`config.mk`:
```
export PLATFORM = asap7
export DESIGN_NAME = control_fsm_flat
export DESIGN_NICKNAME = d
export VERILOG_FILES = /design/src/rtl/control_fsm_if.sv /design/src/rtl/control_fsm.sv /design/src/flat_wrapper.sv
export SDC_FILE = /design/constraint.sdc
export NUM_CORES = 1
export LEC_CHECK = 0
export BUFFER_PORTS_ARGS = -buffer_cell BUFx2_ASAP7_75t_R
export CAP_MARGIN = 20
export CORE_MARGIN = 1.2
export CORE_UTILIZATION = 45
export CORNER = BC
export CTS_BUF_LIST = BUFx8_ASAP7_75t_R
export DETAILED_ROUTE_END_ITERATION = 16
export PLACE_DENSITY = 0.73
export SLEW_MARGIN = 40
export SYNTH_ARGS = -nofsm -noshare
export SYNTH_HDL_FRONTEND = slang
export SYNTH_SLANG_ARGS = --single-unit
```
`constraint.sdc`:
```
# times in ps, capacitances in fF
create_clock -name clk -period 359 [get_ports clk]
set_input_delay 35.9 -clock clk [delete_from_list [all_inputs] [get_ports clk]]
set_output_delay 35.9 -clock clk [all_outputs]
set_load 5 [all_outputs]
```
`src/rtl/control_fsm_if.sv`:
```
// control_fsm_if: datapath/memory handshake inputs and control strobes of the MIPS sequencer
interface control_fsm_if;
    logic [5:0] op_code;
    logic [5:0] funct;
    logic       instr_ready;
    logic       mem_ready;
    logic       instr_req;
    logic       ir_write;
    logic       pc_write;
    logic [1:0] alu_op;
    logic       reg_dst;
    logic       branch;
    logic       jump_reg;
    logic       jump;
    logic       jal;
    logic       and_op;
    logic       mem_read;
    logic       mem_to_reg;
    logic       mem_write;
    logic       immediate;
    logic       reg_write;

    modport master (
        input  op_code, funct, instr_ready, mem_ready,
        output instr_req, ir_write, pc_write, alu_op, reg_dst, branch, jump_reg, jump, jal,
               and_op, mem_read, mem_to_reg, mem_write, immediate, reg_write
    );

    modport slave (
        output op_code, funct, instr_ready, mem_ready,
        input  instr_req, ir_write, pc_write, alu_op, reg_dst, branch, jump_reg, jump, jal,
               and_op, mem_read, mem_to_reg, mem_write, immediate, reg_write
    );
endinterface

```
`src/rtl/control_fsm.sv`:
```
// control_fsm: multicycle MIPS control sequencer with memory handshakes, traps and retire counter
module control_fsm #(
    parameter int unsigned MEM_TIMEOUT = 16,
    parameter logic [5:0]  HALT_OPCODE = 6'h3F
) (
    input  logic                clk,
    input  logic                rst_n,
    control_fsm_if.master       bus,
    output logic                halted,
    output logic [1:0]          fault,
    output logic [31:0]         instr_count,
    output logic [2:0]          state
);
    typedef enum logic [2:0] {
        S_IDLE      = 3'd0,
        S_FETCH     = 3'd1,
        S_DECODE    = 3'd2,
        S_EXECUTE   = 3'd3,
        S_MEMORY    = 3'd4,
        S_WRITEBACK = 3'd5,
        S_HALT      = 3'd6,
        S_TRAP      = 3'd7
    } state_t;

    localparam logic [5:0] OP_R    = 6'b000000;
    localparam logic [5:0] OP_J    = 6'b000010;
    localparam logic [5:0] OP_JAL  = 6'b000011;
    localparam logic [5:0] OP_BEQ  = 6'b000100;
    localparam logic [5:0] OP_ADDI = 6'b001000;
    localparam logic [5:0] OP_ANDI = 6'b001100;
    localparam logic [5:0] OP_LW   = 6'b100011;
    localparam logic [5:0] OP_SW   = 6'b101011;
    localparam logic [5:0] FN_JR   = 6'b001000;

    state_t      cur, nxt;
    logic [5:0]  op_q, funct_q, op;
    logic [31:0] tmo_cnt;
    logic        tmo_hit, retire;
    logic [1:0]  trap_code;

    // DECODE acts on the live opcode; later phases use the copy captured in DECODE
    assign op      = (cur == S_DECODE) ? bus.op_code : op_q;
    assign tmo_hit = (MEM_TIMEOUT != 0) && (tmo_cnt == MEM_TIMEOUT - 1);
    assign halted  = (cur == S_HALT);
    assign state   = cur;

    // State, latched instruction fields, wait-cycle counter, retire counter and sticky fault code
    always_ff @(posedge clk or negedge rst_n) begin
        if (!rst_n) begin
            cur         <= S_IDLE;
            op_q        <= '0;
            funct_q     <= '0;
            tmo_cnt     <= '0;
            instr_count <= '0;
            fault       <= '0;
        end else begin
            cur         <= nxt;
            if (cur == S_DECODE) begin
                op_q    <= bus.op_code;
                funct_q <= bus.funct;
            end
            tmo_cnt     <= (nxt == cur && (cur == S_FETCH || cur == S_MEMORY)) ? tmo_cnt + 32'd1 : '0;
            instr_count <= instr_count + 32'(retire);
            fault       <= fault | trap_code;
        end
    end

    // Next state, retire/trap events and all datapath strobes for the current phase
    always_comb begin
        nxt            = cur;
        retire         = 1'b0;
        trap_code      = 2'b00;
        bus.instr_req  = 1'b0;
        bus.ir_write   = 1'b0;
        bus.pc_write   = 1'b0;
        bus.alu_op     = 2'b00;
        bus.reg_dst    = 1'b0;
        bus.branch     = 1'b0;
        bus.jump_reg   = 1'b0;
        bus.jump       = 1'b0;
        bus.jal        = 1'b0;
        bus.and_op     = 1'b0;
        bus.mem_read   = 1'b0;
        bus.mem_to_reg = 1'b0;
        bus.mem_write  = 1'b0;
        bus.immediate  = 1'b0;
        bus.reg_write  = 1'b0;
        case (cur)
            S_IDLE: nxt = S_FETCH;
            S_FETCH: begin
                bus.instr_req = 1'b1;
                if (bus.instr_ready) begin
                    bus.ir_write = 1'b1;
                    bus.pc_write = 1'b1;
                    nxt          = S_DECODE;
                end else if (tmo_hit) begin
                    nxt       = S_TRAP;
                    trap_code = 2'b10;
                end
            end
            S_DECODE: begin
                if (op == HALT_OPCODE) begin
                    nxt = S_HALT;
                end else if (op == OP_J || op == OP_JAL) begin
                    bus.jump      = 1'b1;
                    bus.pc_write  = 1'b1;
                    bus.jal       = (op == OP_JAL);
                    bus.reg_write = (op == OP_JAL);
                    retire        = 1'b1;
                    nxt           = S_FETCH;
                end else if (op inside {OP_R, OP_BEQ, OP_ADDI, OP_ANDI, OP_LW, OP_SW}) begin
                    nxt = S_EXECUTE;
                end else begin
                    nxt       = S_TRAP;
                    trap_code = 2'b01;
                end
            end
            S_EXECUTE: begin
                if (op == OP_BEQ) begin
                    bus.alu_op   = 2'b01;
                    bus.branch   = 1'b1;
                    bus.and_op   = 1'b1;
                    bus.pc_write = 1'b1;
                    retire       = 1'b1;
                    nxt          = S_FETCH;
                end else if (op == OP_R && funct_q == FN_JR) begin
                    bus.jump_reg = 1'b1;
                    bus.pc_write = 1'b1;
                    retire       = 1'b1;
                    nxt          = S_FETCH;
                end else if (op == OP_R) begin
                    bus.alu_op = 2'b10;
                    nxt        = S_WRITEBACK;
                end else begin
                    bus.alu_op    = (op == OP_ANDI) ? 2'b11 : 2'b00;
                    bus.immediate = 1'b1;
                    nxt           = (op == OP_LW || op == OP_SW) ? S_MEMORY : S_WRITEBACK;
                end
            end
            S_MEMORY: begin
                bus.immediate = 1'b1;
                bus.mem_read  = (op == OP_LW);
                bus.mem_write = (op == OP_SW);
                if (bus.mem_ready) begin
                    nxt    = (op == OP_LW) ? S_WRITEBACK : S_FETCH;
                    retire = (op != OP_LW);
                end else if (tmo_hit) begin
                    nxt       = S_TRAP;
                    trap_code = 2'b10;
                end
            end
            S_WRITEBACK: begin
                bus.reg_write  = 1'b1;
                bus.reg_dst    = (op == OP_R);
                bus.mem_to_reg = (op == OP_LW);
                bus.immediate  = (op != OP_R);
                retire         = 1'b1;
                nxt            = S_FETCH;
            end
            default: nxt = cur;
        endcase
    end
endmodule

```
`src/flat_wrapper.sv`:
```
// flat-port wrapper written by rule: the top's interface ports become plain ports
module control_fsm_flat 
#(
    parameter int unsigned MEM_TIMEOUT = 16,
    parameter logic [5:0]  HALT_OPCODE = 6'h3F
)
  (clk, rst_n, halted, fault, instr_count, state, bus_op_code, bus_funct, bus_instr_ready, bus_mem_ready, bus_instr_req, bus_ir_write, bus_pc_write, bus_alu_op, bus_reg_dst, bus_branch, bus_jump_reg, bus_jump, bus_jal, bus_and_op, bus_mem_read, bus_mem_to_reg, bus_mem_write, bus_immediate, bus_reg_write);
  control_fsm_if bus_i ();
  input  logic clk;
  input  logic rst_n;
  output logic halted;
  output logic [1:0] fault;
  output logic [31:0] instr_count;
  output logic [2:0] state;
  input wire logic [$bits(bus_i.op_code)-1:0] bus_op_code;
  input wire logic [$bits(bus_i.funct)-1:0] bus_funct;
  input wire logic [$bits(bus_i.instr_ready)-1:0] bus_instr_ready;
  input wire logic [$bits(bus_i.mem_ready)-1:0] bus_mem_ready;
  output wire logic [$bits(bus_i.instr_req)-1:0] bus_instr_req;
  output wire logic [$bits(bus_i.ir_write)-1:0] bus_ir_write;
  output wire logic [$bits(bus_i.pc_write)-1:0] bus_pc_write;
  output wire logic [$bits(bus_i.alu_op)-1:0] bus_alu_op;
  output wire logic [$bits(bus_i.reg_dst)-1:0] bus_reg_dst;
  output wire logic [$bits(bus_i.branch)-1:0] bus_branch;
  output wire logic [$bits(bus_i.jump_reg)-1:0] bus_jump_reg;
  output wire logic [$bits(bus_i.jump)-1:0] bus_jump;
  output wire logic [$bits(bus_i.jal)-1:0] bus_jal;
  output wire logic [$bits(bus_i.and_op)-1:0] bus_and_op;
  output wire logic [$bits(bus_i.mem_read)-1:0] bus_mem_read;
  output wire logic [$bits(bus_i.mem_to_reg)-1:0] bus_mem_to_reg;
  output wire logic [$bits(bus_i.mem_write)-1:0] bus_mem_write;
  output wire logic [$bits(bus_i.immediate)-1:0] bus_immediate;
  output wire logic [$bits(bus_i.reg_write)-1:0] bus_reg_write;
  assign bus_i.op_code = bus_op_code;
  assign bus_i.funct = bus_funct;
  assign bus_i.instr_ready = bus_instr_ready;
  assign bus_i.mem_ready = bus_mem_ready;
  assign bus_instr_req = bus_i.instr_req;
  assign bus_ir_write = bus_i.ir_write;
  assign bus_pc_write = bus_i.pc_write;
  assign bus_alu_op = bus_i.alu_op;
  assign bus_reg_dst = bus_i.reg_dst;
  assign bus_branch = bus_i.branch;
  assign bus_jump_reg = bus_i.jump_reg;
  assign bus_jump = bus_i.jump;
  assign bus_jal = bus_i.jal;
  assign bus_and_op = bus_i.and_op;
  assign bus_mem_read = bus_i.mem_read;
  assign bus_mem_to_reg = bus_i.mem_to_reg;
  assign bus_mem_write = bus_i.mem_write;
  assign bus_immediate = bus_i.immediate;
  assign bus_reg_write = bus_i.reg_write;
  control_fsm #(.MEM_TIMEOUT(MEM_TIMEOUT), .HALT_OPCODE(HALT_OPCODE)) u_core (.clk(clk), .rst_n(rst_n), .bus(bus_i), .halted(halted), .fault(fault), .instr_count(instr_count), .state(state));
endmodule
```
==> results.md, run 1 <==
- Status: finished, final reports clean
- Max incr delay on CP: 52 ps
- Setup WS pre-CTS: 26.2 ps
- TritonCTS buffer count: 9
- Number of synthesized register bits: 81
- Area Overhead vs Synth: 20.1%
- First drt pass iteration count: 3
- Hold_buf cts: 0
- Worst Skew: 3.59 ps
- Share of layout cells above drive strength 1: 0.312
- Critical-path cell list: OR5x2 > OR4x1 > OR3x1 > OR3x2 > OR5x1 > OR3x1 > XOR2x2 > AND2x4
- DP Wirelength: 934 um
- Avg WL per Cell: 1.81 um
- Routability Congestion: 0.551
- Leak pwr: 41.8 nW
- Area leader, netlist: DFFASRHQNx1
- TritonCTS clock tree: done
- Reg2Reg Setup Slack: 22 ps
- Tcrit/Tclk final: 0.938
- Most common cell on crit path: OR3x1
- Crit-path max FO: 7
- Crit. End Element: flip-flop
- Xor/xnor cell area share of the yosys netlist: 0.0939
- Count of different cell masters after synthesis: 29
- Diode count: 0
- Sequential cell area: 30.7 sq um
- Total routed wirelength: 1.25 mm
- Post-Synthesis Cells: 448
- Largest net degree at the start of global routing: 49
- CTS HTree Levels: 3
- Main combinational cell family by area after synthesis: simple AND/OR/NAND/NOR gates
- Max cap viols: 0
- Area share of the largest cell type after synthesis: 0.473
- Final Cell Area: 77.9 sq um
- Worst EP required: 388 ps
- Residual DRC count: 0
- Maximum VDD drop: 4.12 mV
- Port buffer count: 69
- Syn avg cell area: 0.145 sq um
- Simple-gate share of the synthesized area: 0.281
- Layout fillers: 750
- Mapped cell area: 64.9 sq um
- PnR worst setup slack: 22.1 ps
- Clock Tree Buf Depth: 2
- Die area: 208 sq um
- Multi-input logic area: 30.4 sq um
- Remaining antenna violation count after routing: 0
- Fin. max-slew vios: 0
- Initial Util: 0.468
- Rel. slew slack: 0.479
- GRT Total Usage: 0.0743
- Die width: 14.4 um
- CP Buf/Inv Count: 0
- Total power draw: 0.000499 W
- Pwr/cell area: 6410 mW/mm^2
- Worst-path clk slew: 13 ps
- Critical path class: reg -> reg
- Adder-cell share of the synthesized area: 0
- RSZ-0062 raised after global routing: no
- CP arrival: 366 ps
- Clock Sinks: 81
- Worst-Skew Late Latency: 42 ps
- Crit path time final: 337 ps
- Complex-gate fraction of the synthesized area: 0.0934
- Endpoints failing setup: 0
- Largest cells by area after synthesis: DFFASRHQNx1 47%, XNOR2x2 6.9%, AND3x1 5.1%
- Row count: 43
- Final Hold Fails: 0
- Vias in the first global route: 4303
- Clk Tree Root Cell: BUFx8
- Total Nets Final: 617
- Setup TNS: 0 ps
- Initial DRC Count: 125
- Pin slew with the least headroom to its limit: 167 ps
- Ys Warns: 1
- Sequential area share after synthesis: 0.473
- Io pins: 70
- Cell family with most CP delay: simple AND/OR/NAND/NOR gates
- Vias post-DR: 4622
- CP Launch Type: flip-flop
- Vias per cell: 6.69
- Fmax: 2970 MHz
- Number of setup buffers added after CTS: 0
- Post-CTS sizing: 0
- Overflow after GRT: 0
- Global-route wire length before repair: 2.05 mm
- Die height: 14.4 um
- DP Area: 75.7 sq um
- Slowest cell on crit path: DFFASRHQNx1
- Core area: 139 sq um
- Hold Crit Class: in -> reg
==> worst register-to-register path, stage delays in order, from the launching register on <==
cell and delay [ps]:
DFFASRHQNx1 52, OR5x2 51, OR4x1 41, OR3x1 32, OR3x2 35, OR5x1 46
OR3x1 27, XOR2x2 26, AND2x4 13
==> per-stage QoR <==
step | instances | hold slack (ps) | utilization
4_1_cts | 691 | 6.83 | 0.562
5_1_grt | 691 | 6.04 | 0.562
6_report | 691 | 7.39 | 0.562
3_3_place_gp | 676 | 37.2 | 0.546
2_1_floorplan | 528 | 19.0 | -
3_5_place_dp | 676 | 38.1 | 0.546
==> layer usage <==
layer | up-vias | wire [um] | track usage
M7 | - | 0 | 0
M6 | 0 | 0 | 0
M5 | 0 | 31 | 0.0181
M4 | 32 | 122 | 0.0294
M3 | 240 | 607 | 0.145
M2 | 2603 | 489 | 0.172
M1 | 1747 | - | -
==> flip-flops by register name, indices dropped and copies added (netlist names) <==
signal              cells
u_core.op_q             6
u_core.fault            2
u_core.funct_q          6
u_core.tmo_cnt         32
u_core.state            3
u_core.instr_count     32
==> report_power, final <==
part,internal (W),switching [W],total (W)
logic,0.00000511,0.0000187,0.0000239
registers,0.000205,0.000000240,0.000206
clock network,0.000145,0.000125,0.000270
total,0.000355,0.000144,0.000499
==> synth_stat cells (all sizes together) <==
cell	number
OAI21	17
XOR2	10
OR3	36
AND3	38
BUF	16
DFFASRHQN	81
AO21	23
OA21	12
AOI22	1
AND4	12
NAND3	3
TIEHI	1
AND5	4
NAND2	20
OA211	4
AO32	1
OR4	18
OR2	16
AOI21	1
INV	58
AND2	24
OR5	12
XNOR2	28
NOR2	12
==> cell usage in the layout (no fill, tap or decap), types with 4 or more instances in the layout <==
| cell type | netlist | routed |
|---|---|---|
| AND2x2 | 23 | 23 |
| AND3x1 | 38 | 38 |
| AND4x1 | 12 | 12 |
| AND5x1 | 4 | 4 |
| AO21x1 | 23 | 23 |
| BUFx2 | 15 | 69 |
| BUFx3 | 1 | 7 |
| BUFx8 | 0 | 11 |
| DFFASRHQNx1 | 81 | 81 |
| INVx1 | 57 | 58 |
| NAND2x1 | 20 | 20 |
| NOR2x1 | 12 | 12 |
| OA211x2 | 4 | 4 |
| OA21x2 | 12 | 12 |
| OAI21x1 | 17 | 17 |
| OR2x2 | 16 | 16 |
| OR3x1 | 35 | 35 |
| OR4x1 | 18 | 18 |
| OR5x1 | 11 | 11 |
| TIEHIx1 | 1 | 81 |
| XNOR2x2 | 28 | 28 |
| XOR2x2 | 10 | 10 |
==> logic make-up (layout without fill, tap and decap cells) <==
| kind of cell | count (synthesis) | count (layout) |
|---|---|---|
| compound gates | 59 | 59 |
| xor+xnor | 38 | 38 |
| buf+inv | 74 | 151 |
| flops | 81 | 81 |
| other cells | 1 | 81 |
| simple gates | 195 | 195 |
==> final cells by class <==
class	count	area share
well taps	86	0.0322
flip-flops and latches	81	0.394
clock inverters	4	0.00430
tie cells	81	0.0455
clock buffers	11	0.0247
multi-input cells	292	0.390
repair buffers	78	0.0761
inverters	58	0.0327
==> final timing paths <==
check | start | end | depth (start not counted)
worst max-delay path | u_core.tmo_cnt[1]$_DFF_PN0_ | u_core.tmo_cnt[31]$_DFF_PN0_ | 8
worst min-delay path | bus_funct[4] | u_core.funct_q[4]$_DFFE_PN0P_ | 2
worst max register to register | u_core.tmo_cnt[1]$_DFF_PN0_ | u_core.tmo_cnt[31]$_DFF_PN0_ | 8
worst min register to register | u_core.fault[0]$_DFF_PN0_ | u_core.fault[0]$_DFF_PN0_ | 1
max in group asynchronous | rst_n | u_core.tmo_cnt[0]$_DFF_PN0_ | 2
min in group asynchronous | rst_n | u_core.fault[0]$_DFF_PN0_ | 1
(Power assumes the default switching activity.)
==> inputs of run 2 (changes only) <==
- GPL_TIMING_DRIVEN: not set -> 0
==> results.md, run 2 (synthesis gave the netlist of run 1 again) <==
- Status: finished, final reports clean
- Critical-path cell list: OR5x2 > OR4x1 > OR3x1 > OR3x2 > OR5x1 > OR3x1 > XOR2x2 > AND2x4
- Vias post-DR: 4717 (+2.1%)
- M4 wire len: 123 um (+0.82%)
- Row count: 43 (unchanged)
- FF-to-FF End: u_core.tmo_cnt[31]$_DFF_PN0_
- CTS HTree Levels: 3 (unchanged)
- Largest net degree at the start of global routing: 39 (-20%)
- Worst-Skew Late Latency: 42 ps (about the same)
- Overflow after GRT: 0 (unchanged)
- Fmax: 2920 MHz (-1.5%)
- TritonCTS clock tree: done
- Registers with the most flip-flops: u_core.instr_count (32), u_core.tmo_cnt (32)
- Global-route wire length before repair: 2.06 mm (about the same)
- Total Nets Final: 627 (+1.6%)
- Rel. slew slack: 0.830 (+0.351)
- Worst EP required: 387 ps (-2 ps)
- Cell family with most CP delay: simple AND/OR/NAND/NOR gates
- Tcrit/Tclk final: 0.953 (+0.0144)
- Setup crit end: u_core.tmo_cnt[31]$_DFF_PN0_
- Maximum VDD drop: 2.77 mV (-33%)
- GRT Total Usage: 0.0746 (+0.000280)
- CP Buf/Inv Count: 0 (unchanged)
- Setup WS pre-CTS: 20.4 ps (-5.81 ps)
- Fin. max-slew vios: 0 (unchanged)
- Total routed wirelength: 1.26 mm (+0.40%)
- Leak pwr: 42.4 nW (+1.3%)
- Avg WL per Cell: 1.79 um (-1.2%)
- Worst hold slack: 3.04 ps (-4.35 ps)
- R2R depth: 8 (unchanged)
- Pwr/cell area: 6050 mW/mm^2 (-5.6%)
- Clk Tree Root Cell: BUFx8
- RSZ-0062 raised after global routing: no
- DP Wirelength: 961 um (+2.8%)
- Number of setup buffers added after CTS: 0 (unchanged)
- Clock Sinks: 81 (unchanged)
- Routability Congestion: 0.543 (-1.4%)
- Max cap viols: 0 (unchanged)
- CP Depth: 8 (unchanged)
- Port buffer count: 69 (unchanged)
- Area Overhead vs Synth: 21.2%
- Reg2Reg Setup Slack: 17 ps (-5 ps)
- Core area: 139 sq um (unchanged)
- Hold Crit Class: in -> async
- Final Hold Fails: 0 (unchanged)
- Vias per cell: 6.72 (+0.46%)
- CP Launch Type: flip-flop
- PnR worst setup slack: 16.9 ps (-5.17 ps)
- DP Area: 76.6 sq um (+1.2%)
- Die width: 14.4 um (unchanged)
- Reg-to-reg startpoint: u_core.tmo_cnt[0]$_DFF_PN0_
- Pin slew with the least headroom to its limit: 54.5 ps (-112 ps)
- Worst Skew: 3.89 ps (+0.307 ps)
- Max incr delay on CP: 54 ps (+2 ps)
- Vias in the first global route: 4323 (+0.46%)
- Share of layout cells above drive strength 1: 0.325 (+0.0123)
- Crit path time final: 342 ps (+5.17 ps)
- Die height: 14.4 um (unchanged)
- Utilization after layout: 0.568 (+0.00558)
- Initial Util: 0.468 (unchanged)
- First drt pass iteration count: 3 (unchanged)
- Most frequent cells in the layout: 84 x BUFx2, 81 x DFFASRHQNx1, 81 x TIEHIx1
- Crit-path max FO: 7 (unchanged)
- M2 Routed Length: 493 um (+0.82%)
- Commonest non-fill, non-tap cell in the layout: BUFx2
- Residual DRC count: 0 (unchanged)
- Diode count: 0 (unchanged)
- Most common cell on crit path: OR3x1
- Die area: 208 sq um (unchanged)
- CP Launch Point: u_core.tmo_cnt[0]$_DFF_PN0_
- Remaining antenna violation count after routing: 0 (unchanged)
- Slowest cell on crit path: DFFASRHQNx1
- WL M3: 603 um (-0.66%)
- Worst-path clk slew: 12 ps (about the same)
- Final Cell Area: 78.7 sq um (+0.99%)
- Crit. End Element: flip-flop
- Setup TNS: 0 ps (unchanged)
- TritonCTS buffer count: 9 (unchanged)
- Critical path class: reg -> reg
- Layout fillers: 732 (-2.4%)
- Endpoints failing setup: 0 (unchanged)
- Initial DRC Count: 134 (+7.2%)
- Clock Tree Buf Depth: 2 (unchanged)
- Io pins: 70 (unchanged)
- CP arrival: 370 ps (+4 ps)
-- run 2: power breakdown --
part | switching (W) | internal (W)
registers | 0.000000223 | 0.000205
clock network | 0.000123 | 0.000121
logic | 0.0000191 | 0.00000738
total | 0.000142 | 0.000334
-- run 2: stage by stage --
step / cells / total power (W)
after floorplan: 528 / 0.000221
after global placement: 683 / 0.000234
after detailed placement: 685 / 0.000236
after CTS: 702 / 0.000479
after global routing: 702 / 0.000490
final: 702 / 0.000476
-- run 2: routing by layer --
metal | track usage | up-vias | share of wire
M1 | - | 1768 | -
M2 | 0.178 | 2644 | 0.39
M3 | 0.142 | 267 | 0.48
M4 | 0.0217 | 38 | 0.098
M5 | 0.0244 | 0 | 0.028
M6 | 0 | 0 | 0
M7 | 0 | - | 0
-- run 2: worst min-delay path by stage --
stage / depth (start not counted) / start / slack [ps] / to
after floorplan: 0 / rst_n / 19 / u_core.fault[0]$_DFF_PN0_
after global placement: 1 / u_core.fault[0]$_DFF_PN0_ / 37 / u_core.fault[0]$_DFF_PN0_
after detailed placement: 1 / u_core.fault[0]$_DFF_PN0_ / 38 / u_core.fault[0]$_DFF_PN0_
after CTS: 2 / rst_n / 4 / u_core.fault[0]$_DFF_PN0_
after global routing: 2 / rst_n / 3 / u_core.fault[0]$_DFF_PN0_
final: 2 / rst_n / 3 / u_core.fault[0]$_DFF_PN0_
-- run 2: timing repair --
action	CTS	global route
resized for setup	0	0
endpoints found under the setup margin	0	0
hold buffers	1	0
endpoints found under the hold margin	8	0
-- run 2: worst register-to-register path, delay by kind of cell, from the launching register on --
kind	cells	stage delay, ps
xor gates and xnor gates	1	27
DFF	1	54
and+or+nand+nor	7	248
-- run 2: cell type report --
class	instances	area, sq um	share of cell area
tie cells	81	3.54	0.0450
repair buffers	72	5.76	0.0732
well taps	86	2.51	0.0319
clock buffers	9	1.57	0.0200
clock inverters	7	0.452	0.00574
plain buffers	16	1.18	0.0150
multi-input cells	292	30.4	0.387
flip-flops and latches	81	30.7	0.390
inverters	58	2.55	0.0324
